<file path="src/rtl/skin_pkg.sv">
// Shared definitions for the skin-mask frame scanner: channel width,
// default image geometry and the scan FSM state encoding.
package skin_pkg;

    localparam int CH_W      = 8;
    localparam int IMG_W_DEF = 160;
    localparam int IMG_H_DEF = 120;

    typedef enum logic [1:0] {
        ST_IDLE  = 2'd0,
        ST_RUN   = 2'd1,
        ST_DRAIN = 2'd2,
        ST_DONE  = 2'd3
    } scan_state_t;

endpackage

</file>
<file path="src/rtl/skin_xy_counter.sv">
// Raster position counter: x runs 0..IMG_W-1, then wraps and bumps y.
// 'last' flags the final pixel of the frame at the current position.
module skin_xy_counter
    import skin_pkg::*;
#(
    parameter int IMG_W = IMG_W_DEF,
    parameter int IMG_H = IMG_H_DEF,
    parameter int XW    = $clog2(IMG_W),
    parameter int YW    = $clog2(IMG_H)
) (
    input  logic          clk,
    input  logic          rst,
    input  logic          inc,
    input  logic          clear,
    output logic [XW-1:0] x,
    output logic [YW-1:0] y,
    output logic          last
);

    localparam logic [XW-1:0] X_MAX = XW'(IMG_W - 1);
    localparam logic [YW-1:0] Y_MAX = YW'(IMG_H - 1);

    assign last = (x == X_MAX) && (y == Y_MAX);

    // Advance the raster position; clear wins over increment.
    always_ff @(posedge clk) begin
        if (!rst) begin
            x <= '0;
            y <= '0;
        end else if (clear) begin
            x <= '0;
            y <= '0;
        end else if (inc) begin
            if (x == X_MAX) begin
                x <= '0;
                y <= (y == Y_MAX) ? '0 : y + YW'(1);
            end else begin
                x <= x + XW'(1);
            end
        end
    end

endmodule

</file>
<file path="src/rtl/skin_scan_ctrl.sv">
// Frame scan controller around an external SkinDecider. Pixels stream in,
// are forwarded to the decider, and each decision comes back as a mask
// strobe tagged with its raster coordinates while skin pixels are counted.
//
// Pixel handshake: a pixel transfers on a rising clk edge where pix_valid
// and pix_ready are both 1 (and abort is 0). pix_ready is registered and is
// 1 only while the scan is running; pix_valid and the pixel data must stay
// stable until the transfer happens.
module skin_scan_ctrl
    import skin_pkg::*;
#(
    parameter int IMG_W   = IMG_W_DEF,
    parameter int IMG_H   = IMG_H_DEF,
    parameter int DEC_LAT = 1
) (
    input  logic                             clk,
    input  logic                             rst,
    input  logic                             start,
    input  logic                             abort,
    input  logic                             pix_valid,
    output logic                             pix_ready,
    input  logic [CH_W-1:0]                  pix_y,
    input  logic [CH_W-1:0]                  pix_cb,
    input  logic [CH_W-1:0]                  pix_cr,
    output logic [CH_W-1:0]                  dec_luma,
    output logic [CH_W-1:0]                  dec_cb,
    output logic [CH_W-1:0]                  dec_cr,
    input  logic                             dec_skin,
    output logic                             mask_valid,
    output logic                             mask_bit,
    output logic [$clog2(IMG_W)-1:0]         mask_x,
    output logic [$clog2(IMG_H)-1:0]         mask_y,
    output logic [$clog2(IMG_W*IMG_H+1)-1:0] skin_count,
    output logic                             busy,
    output logic                             done,
    output scan_state_t                      dbg_state
);

    localparam int XW    = $clog2(IMG_W);
    localparam int YW    = $clog2(IMG_H);
    localparam int CW    = $clog2(IMG_W * IMG_H + 1);
    localparam int DEPTH = DEC_LAT + 1;
    localparam logic [CW-1:0] CNT_MAX = CW'(IMG_W * IMG_H);

    scan_state_t      state;
    logic [XW-1:0]    cur_x;
    logic [YW-1:0]    cur_y;
    logic             cur_last;
    logic             accept;
    logic             scan_go;
    logic             kill;
    logic             emerge;
    logic [DEPTH-1:0] pipe_v;
    logic [XW-1:0]    pipe_x [DEPTH];
    logic [YW-1:0]    pipe_y [DEPTH];

    // abort outranks both a pixel transfer and a start request
    assign accept    = pix_valid && pix_ready && !abort;
    assign scan_go   = (state == ST_IDLE) && start && !abort;
    assign kill      = abort && ((state == ST_RUN) || (state == ST_DRAIN));
    assign emerge    = pipe_v[DEPTH-1] && !kill;
    assign dbg_state = state;

    skin_xy_counter #(
        .IMG_W (IMG_W),
        .IMG_H (IMG_H),
        .XW    (XW),
        .YW    (YW)
    ) u_xy (
        .clk   (clk),
        .rst   (rst),
        .inc   (accept),
        .clear (scan_go),
        .x     (cur_x),
        .y     (cur_y),
        .last  (cur_last)
    );

    // Scan sequencing with registered handshake/status outputs and the skin tally.
    always_ff @(posedge clk) begin
        if (!rst) begin
            state      <= ST_IDLE;
            pix_ready  <= 1'b0;
            busy       <= 1'b0;
            done       <= 1'b0;
            skin_count <= '0;
        end else begin
            done <= 1'b0;
            if (emerge && (skin_count != CNT_MAX)) begin
                skin_count <= skin_count + CW'(dec_skin);
            end
            unique case (state)
                ST_IDLE: begin
                    if (scan_go) begin
                        state      <= ST_RUN;
                        pix_ready  <= 1'b1;
                        busy       <= 1'b1;
                        skin_count <= '0;
                    end
                end
                ST_RUN: begin
                    if (abort) begin
                        state     <= ST_IDLE;
                        pix_ready <= 1'b0;
                        busy      <= 1'b0;
                    end else if (accept && cur_last) begin
                        state     <= ST_DRAIN;
                        pix_ready <= 1'b0;
                    end
                end
                ST_DRAIN: begin
                    if (abort) begin
                        state <= ST_IDLE;
                        busy  <= 1'b0;
                    end else if (pipe_v == '0) begin
                        state <= ST_DONE;
                        busy  <= 1'b0;
                        done  <= 1'b1;
                    end
                end
                ST_DONE: begin
                    state <= ST_IDLE;
                end
                default: begin
                    state <= ST_IDLE;
                end
            endcase
        end
    end

    // Forward each accepted pixel to the decider; hold otherwise.
    always_ff @(posedge clk) begin
        if (!rst) begin
            dec_luma <= '0;
            dec_cb   <= '0;
            dec_cr   <= '0;
        end else if (accept) begin
            dec_luma <= pix_y;
            dec_cb   <= pix_cb;
            dec_cr   <= pix_cr;
        end
    end

    // Valid bits track pixels in flight through the decider; abort empties them.
    always_ff @(posedge clk) begin
        if (!rst || kill) begin
            pipe_v <= '0;
        end else begin
            pipe_v[0] <= accept;
            for (int i = 1; i < DEPTH; i++) begin
                pipe_v[i] <= pipe_v[i-1];
            end
        end
    end

    // Coordinates ride alongside the valid bits; only meaningful where valid.
    always_ff @(posedge clk) begin
        pipe_x[0] <= cur_x;
        pipe_y[0] <= cur_y;
        for (int i = 1; i < DEPTH; i++) begin
            pipe_x[i] <= pipe_x[i-1];
            pipe_y[i] <= pipe_y[i-1];
        end
    end

    // Pair the emerging slot with the decider result and strobe it out.
    always_ff @(posedge clk) begin
        if (!rst) begin
            mask_valid <= 1'b0;
            mask_bit   <= 1'b0;
            mask_x     <= '0;
            mask_y     <= '0;
        end else begin
            mask_valid <= emerge;
            if (emerge) begin
                mask_bit <= dec_skin;
                mask_x   <= pipe_x[DEPTH-1];
                mask_y   <= pipe_y[DEPTH-1];
            end
        end
    end

endmodule

</file>
<file path="config.mk">
export PLATFORM = ihp-sg13g2
export DESIGN_NAME = skin_scan_ctrl
export DESIGN_NICKNAME = d
export VERILOG_FILES = /design/src/rtl/skin_pkg.sv /design/src/rtl/skin_xy_counter.sv /design/src/rtl/skin_scan_ctrl.sv
export SDC_FILE = /design/constraint.sdc
export NUM_CORES = 1
export LEC_CHECK = 0
export BUFFER_PORTS_ARGS = -buffer_cell sg13g2_buf_2
export CORE_MARGIN = 22
export CORE_UTILIZATION = 36
export DETAILED_ROUTE_END_ITERATION = 6
export MAX_ROUTING_LAYER = Metal4
export SLEW_MARGIN = 20
export SYNTH_ARGS = -nofsm -noshare
export SYNTH_HDL_FRONTEND = slang
export SYNTH_SLANG_ARGS = --single-unit
</file>
<file path="constraint.sdc">
create_clock -name clk -period 1.35 [get_ports clk]
set_input_delay 0.27 -clock clk [delete_from_list [all_inputs] [get_ports clk]]
set_output_delay 0.27 -clock clk [all_outputs]
set_load 0.05 [all_outputs]
</file>
==> run metrics, run 1 <==
Core Area=22,200 sq um; CP Data Required Time=1.52 ns; CTS Buf Count=17; Peak VDD IR=0.00900 V; Hold-fix buffers, CTS=0; final number of hold-violating endpoints=0; num ports=91; overall routing resource usage=0.0663; initial antenna violation count=0; worst skew pair latency=0.30 ns; Startpoint Class=flop; Yosys reg bits=108; cell count after placement=577; Slew Limit Fails=0; setup ws final=0.157 ns; CP max stage cell=dfrbpq_1; power density cells=682 nW/um^2; Setup Buffers After CTS=0; Filler cells=1,265; num rows=39; drt pass-1 iters=4; most frequent CP cell=xor2_1; worst hold margin=0.175 ns; cell breakdown of the critical path=xor2_1 > a21oi_1 > buf_1 > nand4_1 > xor2_1 > nor2_1; hold path cells=2; CTS tree=done; # setup viols final=0; ranking of synthesized cells by area=dfrbpq_1 65%, mux2_1 9.1%, and2_1 5.0%, xor2_1 3.4%, nor2_1 2.6%; failing checks=max-fanout violations; Initial Util=0.369; Hold Path Class=in -> reg; Slew @ Worst Pin=0.253 ns; 1st-iter DRT viols=123; crit path time final=1.19 ns; dpl hpwl=10.6 mm; CP Class=reg -> reg; commonest cells in the netlist=108 x dfrbpq_1, 45 x and2_1, 41 x mux2_1, 29 x nor2_1, 19 x xor2_1; sequential share of the synthesized area=0.646; Peak Freq=0.838 GHz; Primary FF master, synth=dfrbpq_1; grt ovf=0; Nets=626; max-fanout violation count=1; RePlAce Congestion=0.697; vias in the first global route=3,081; # clock sinks=108; Routed Antenna Nets=0; global-route wire length before repair=20.5 mm; Slew HR=0.899; Worst-path clk slew=0.03 ns; clk buf depth=2; post-CTS resize count=0; Non-Filler Instances=598; post-route setup TNS=0 ns; top cell type's share of synthesized area=0.646; CTS H-tree lvls=4; crit path capture type=flop; synth warn=1; Seq pwr share=0.604; Crit path largest cell delay=0.22 ns; part of the power in combinational logic=0.030; CTS Root Cell=buf_8; # Max-Cap Violations=0; Worst R2R Path Depth=6; Total Wirelength=13.2 mm; Arr. time, crit path=1.37 ns; Final Cycle Share=0.884; diodes inserted=0; die area=38,000 sq um; most frequent cell after synthesis=dfrbpq_1; sw frac=0.141; largest net degree at the start of global routing=17; RSZ-0062 raised after global routing=false; vias per cell=4.87; Distinct cells, synth=32; Synth area leader=dfrbpq_1; DRC=0; Die X=195 microns; Place WS=0.0971 ns; Tapcells=0; status=complete, but fails checks; via count=2,910; syn_area_per_cell=22.2 sq um; P_int=6.23 mW; Synth Cell Area=8190 sq um; Post-Syn Instances=369; Pleak=786 nW; share of layout cells above drive strength 1=0.197; Worst Path Max Fanout=7; Net Switching=1.02 mW; port bufs=90; routed len/inst=22.0 microns; part of the power in the clock network=0.366; Syn-to-layout area delta=29.7%; Layout Skew=0.00659 ns; Chip Height=195 microns
-- critical path, delay by kind of cell (launching register included) --
family | cells | cell delay [ns]
xor gates and xnor gates | 2 | 0.28
and+or+nand+nor | 2 | 0.21
DFF | 1 | 0.22
AOI/OAI and AO/OA | 1 | 0.17
buffers and inverters | 1 | 0.19
-- cell usage in the layout, fill, tap and decap left out, types with 2 or more instances in the layout --
cell,Yosys,final
mux2_1,41,41
buf_2,3,92
or2_1,2,2
buf_8,2,2
o21ai_1,11,11
nor2_1,29,29
xor2_1,19,19
xnor2_1,5,5
nand3b_1,2,2
nor4_1,4,4
and3_1,4,4
buf_1,10,22
or3_1,4,4
nand2_1,16,16
nand3_1,12,12
buf_16,0,16
nor4_2,2,2
buf_4,2,3
nand2b_1,9,9
a21oi_1,15,15
tiehi,1,108
and2_1,45,45
inv_1,5,9
dfrbpq_1,108,108
nand4_1,8,8
nor2b_1,3,3
-- flip-flops by register name, indices dropped and copies added, names as in the netlist --
signal / flops
mask_x: 8
dec_cr: 8
skin_count: 15
pipe_v: 2
mask_y: 7
busy: 1
pix_ready: 1
pipe_x: 16
dbg_state: 2
mask_valid: 1
mask_bit: 1
dec_cb: 8
done: 1
u_xy.y: 7
u_xy.x: 8
pipe_y: 14
dec_luma: 8
-- stage by stage --
step / power [mW] / cell area, sq um / utilization
after floorplan: 4.56 / 8970 / -
after global placement: 4.63 / 9850 / 0.443
after detailed placement: 4.63 / 9850 / 0.443
after CTS: 7.33 / 10600 / 0.478
after global routing: 7.44 / 10600 / 0.478
final: 7.25 / 10600 / 0.478
-- kinds of logic after synthesis --
| kind of cell | Yosys count | synth area share |
|---|---|---|
| buffers and inverters | 22 | 0.0248 |
| flip-flops | 108 | 0.646 |
| multiplexers | 41 | 0.0908 |
| AND/OR/NAND/NOR | 146 | 0.164 |
| other | 1 | 0.000886 |
| AO/OA/AOI/OAI | 27 | 0.0306 |
| XOR/XNOR | 24 | 0.0425 |
-- final cells by class --
cell class / count / area [sq um] / area share
clock inverter: 4 / 21.8 / 0.00205
multi-input combinational: 238 / 2690 / 0.253
sequential: 108 / 5290 / 0.498
clock buffer: 17 / 749 / 0.0705
timing repair buffer: 118 / 1060 / 0.0999
inverter: 5 / 27.2 / 0.00256
tie: 108 / 784 / 0.0738
-- power groups by stage --
stage / Sequential (mW) / Combinational (mW) / Clock (mW)
detailed placement: 4.42 / 0.218 / 0
floorplan: 4.45 / 0.106 / 0
global placement: 4.42 / 0.215 / 0
CTS: 4.37 / 0.219 / 2.74
finish: 4.38 / 0.220 / 2.65
global route: 4.38 / 0.245 / 2.82
-- path summary, 6_finish.rpt --
kind / start / to / slack (ns)
setup / recovery: dbg_state[0]$_SDFFE_PN0P_ / skin_count[13]$_SDFF_PN0_ / 0.16
hold / removal: rst / busy$_SDFFE_PN0P_ / 0.18
setup reg to reg: dbg_state[0]$_SDFFE_PN0P_ / skin_count[13]$_SDFF_PN0_ / 0.16
hold reg to reg: pipe_y[0][4]$_DFF_P_ / pipe_y[1][4]$_DFF_P_ / 0.19
-- metal layers --
layer	track usage	part of all wire	wire length, microns	vias to the layer above
Metal1	-	-	-	1673
Metal4	0	0.0091	120	0
Metal2	0.115	0.53	7030	1214
Metal3	0.0800	0.46	6020	23
Metal5	-	0	0	-
Note: power is estimated with default switching activity, not from simulation.
==> run 2, diff against run 1 <==
--- a/config.mk
+++ b/config.mk
@@ -6,11 +6,13 @@
 export NUM_CORES = 1
 export LEC_CHECK = 0
 export BUFFER_PORTS_ARGS = -buffer_cell sg13g2_buf_2
+export CELL_PAD_IN_SITES_DETAIL_PLACEMENT = 2
+export CELL_PAD_IN_SITES_GLOBAL_PLACEMENT = 2
 export CORE_MARGIN = 22
 export CORE_UTILIZATION = 36
 export DETAILED_ROUTE_END_ITERATION = 6
 export MAX_ROUTING_LAYER = Metal4
-export SLEW_MARGIN = 20
+export PLACE_DENSITY_LB_ADDON = 0.1
 export SYNTH_ARGS = -nofsm -noshare
 export SYNTH_HDL_FRONTEND = slang
 export SYNTH_SLANG_ARGS = --single-unit
==> run 2 against run 1 <==
Compared with the run above:
- the run still ends with max-fanout violations unresolved
- cell count grew 0.67%
- first-iteration DRC count shrank 46%
- core utilization grew 0.073 points
- sequential power hardly changed
- die area unchanged
- combinational power increased by 4%
- fmax rose by 1.7%
- critical endpoint is now skin_count[14]$_SDFF_PN0_
- largest cell class unchanged
==> run metrics, run 2 (synthesized netlist as in run 1, its figures left out) <==
cell count after placement=581; Hold-fix buffers, CTS=0; Die X=195 microns; setup ws final=0.176 ns; Nets=630; Reg area=5290 sq um; Initial Util=0.369; grt ovf=0; failing checks=max-fanout violations; Worst Path Max Fanout=8; global-route wire length before repair=24.7 mm; clk buf depth=2; Arr. time, crit path=1.35 ns; port bufs=90; max-fanout violation count=1; Startpoint Class=flop; worst skew pair latency=0.30 ns; crit path time final=1.17 ns; most frequent cells in the layout=108 x dfrbpq_1, 108 x tiehi, 97 x buf_2; status=complete, but fails checks; diodes inserted=0; Final Cycle Share=0.869; Crit path max-delay family=simple AND/OR/NAND/NOR gates; largest net degree at the start of global routing=17; CP max stage cell=dfrbpq_1; Multi-input gate area=2690 sq um; Metal3 Usage GRT=0.0892; crit path capture type=flop; dpl hpwl=12.3 mm; Filler cells=1,376; Slew HR=0.913; routed len/inst=25.7 microns; CTS tree=done; CTS H-tree lvls=4; RePlAce Congestion=0.689; GR Util Metal4=0.000581; Core Area=22,200 sq um; CP Data Required Time=1.52 ns; via count=2,977; Peak VDD IR=0.00490 V; # clock sinks=108; Worst-path clk slew=0.03 ns; CTS Buf Count=17; power density cells=684 nW/um^2; Hold Path Class=in -> reg; Syn-to-layout area delta=29.9%; Top reg by flops=pipe_x; drt pass-1 iters=4; CTS Root Cell=buf_8; Slew @ Worst Pin=0.218 ns; most frequent CP cell=a21oi_1; 1st-iter DRT viols=66; die area=38,000 sq um; Total Wirelength=15.5 mm; overall routing resource usage=0.0796; Layout Skew=0.00443 ns; num ports=91; Worst Path Buf+Inv=1; Pleak=770 nW; initial antenna violation count=0; GR peak layer=Metal2; Slew Limit Fails=0; Tapcells=0; top flop regs=pipe_x (16), skin_count (15), pipe_y (14); vias in the first global route=3,470; post-CTS resize count=0; Routed Antenna Nets=0; Place WS=0.0581 ns; vias per cell=4.95; post-route setup TNS=0 ns; # Max-Cap Violations=0; Peak Freq=0.852 GHz; CP Class=reg -> reg; Setup Buffers After CTS=0; final number of hold-violating endpoints=0; Metal2 Use GR=0.146; Chip Height=195 microns; Non-Filler Instances=602; share of layout cells above drive strength 1=0.199; cell breakdown of the critical path=nand4_1 > a21oi_1 > buf_1 > nand2_1 > or3_1 > a21oi_1; Reg2Reg Launch Point=skin_count[0]$_SDFF_PN0_; Worst Min Path Start=abort; RSZ-0062 raised after global routing=false; # setup viols final=0; DRC=0; Crit path largest cell delay=0.23 ns; CP Launch Point=skin_count[0]$_SDFF_PN0_; num rows=39; max FFs per register=16
run 2: cell types whose count changed in the layout (fill, tap and decap cells not counted), sizes merged:
cell,before,now
buf,135,139
run 2: metrics by stage:
| stage | utilization | power [mW] | hold slack [ns] | cell area, sq um |
|---|---|---|---|---|
| after global routing | 0.479 | 7.49 | 0.188 | 10600 |
| after CTS | 0.479 | 7.35 | 0.180 | 10600 |
| after floorplan | - | 4.56 | 0.184 | 8970 |
| after global placement | 0.444 | 4.64 | 0.184 | 9870 |
| final | 0.479 | 7.28 | 0.191 | 10600 |
| after detailed placement | 0.444 | 4.64 | 0.185 | 9870 |
run 2: final timing paths:
check / end / slack [ns] / cells after the start
setup reg to reg: skin_count[14]$_SDFF_PN0_ / 0.18 / 6
hold reg to reg: pipe_y[1][1]$_DFF_P_ / 0.19 / 0
setup / recovery: skin_count[14]$_SDFF_PN0_ / 0.18 / 6
hold / removal: pipe_v[1]$_SDFF_PP0_ / 0.19 / 2
run 2: layer usage:
layer,vias to the layer above,wire [microns]
Metal5,-,0
Metal1,1695,-
Metal2,1272,8780
Metal4,0,64
Metal3,10,6630
run 2: cell type report:
type                    instances  area share
clock buffers                  17      0.0704
clock inverters                 4     0.00205
inverters                       5     0.00256
multi-input cells             238       0.253
flip-flops and latches        108       0.497
tie cells                     108      0.0737
repair buffers                122       0.101
run 2: power breakdown:
part           switching [mW]  internal (mW)  total, mW
registers              0.0104           4.36       4.38
clock network           0.890           1.78       2.67
logic                   0.147         0.0815      0.229
total                    1.05           6.23       7.28
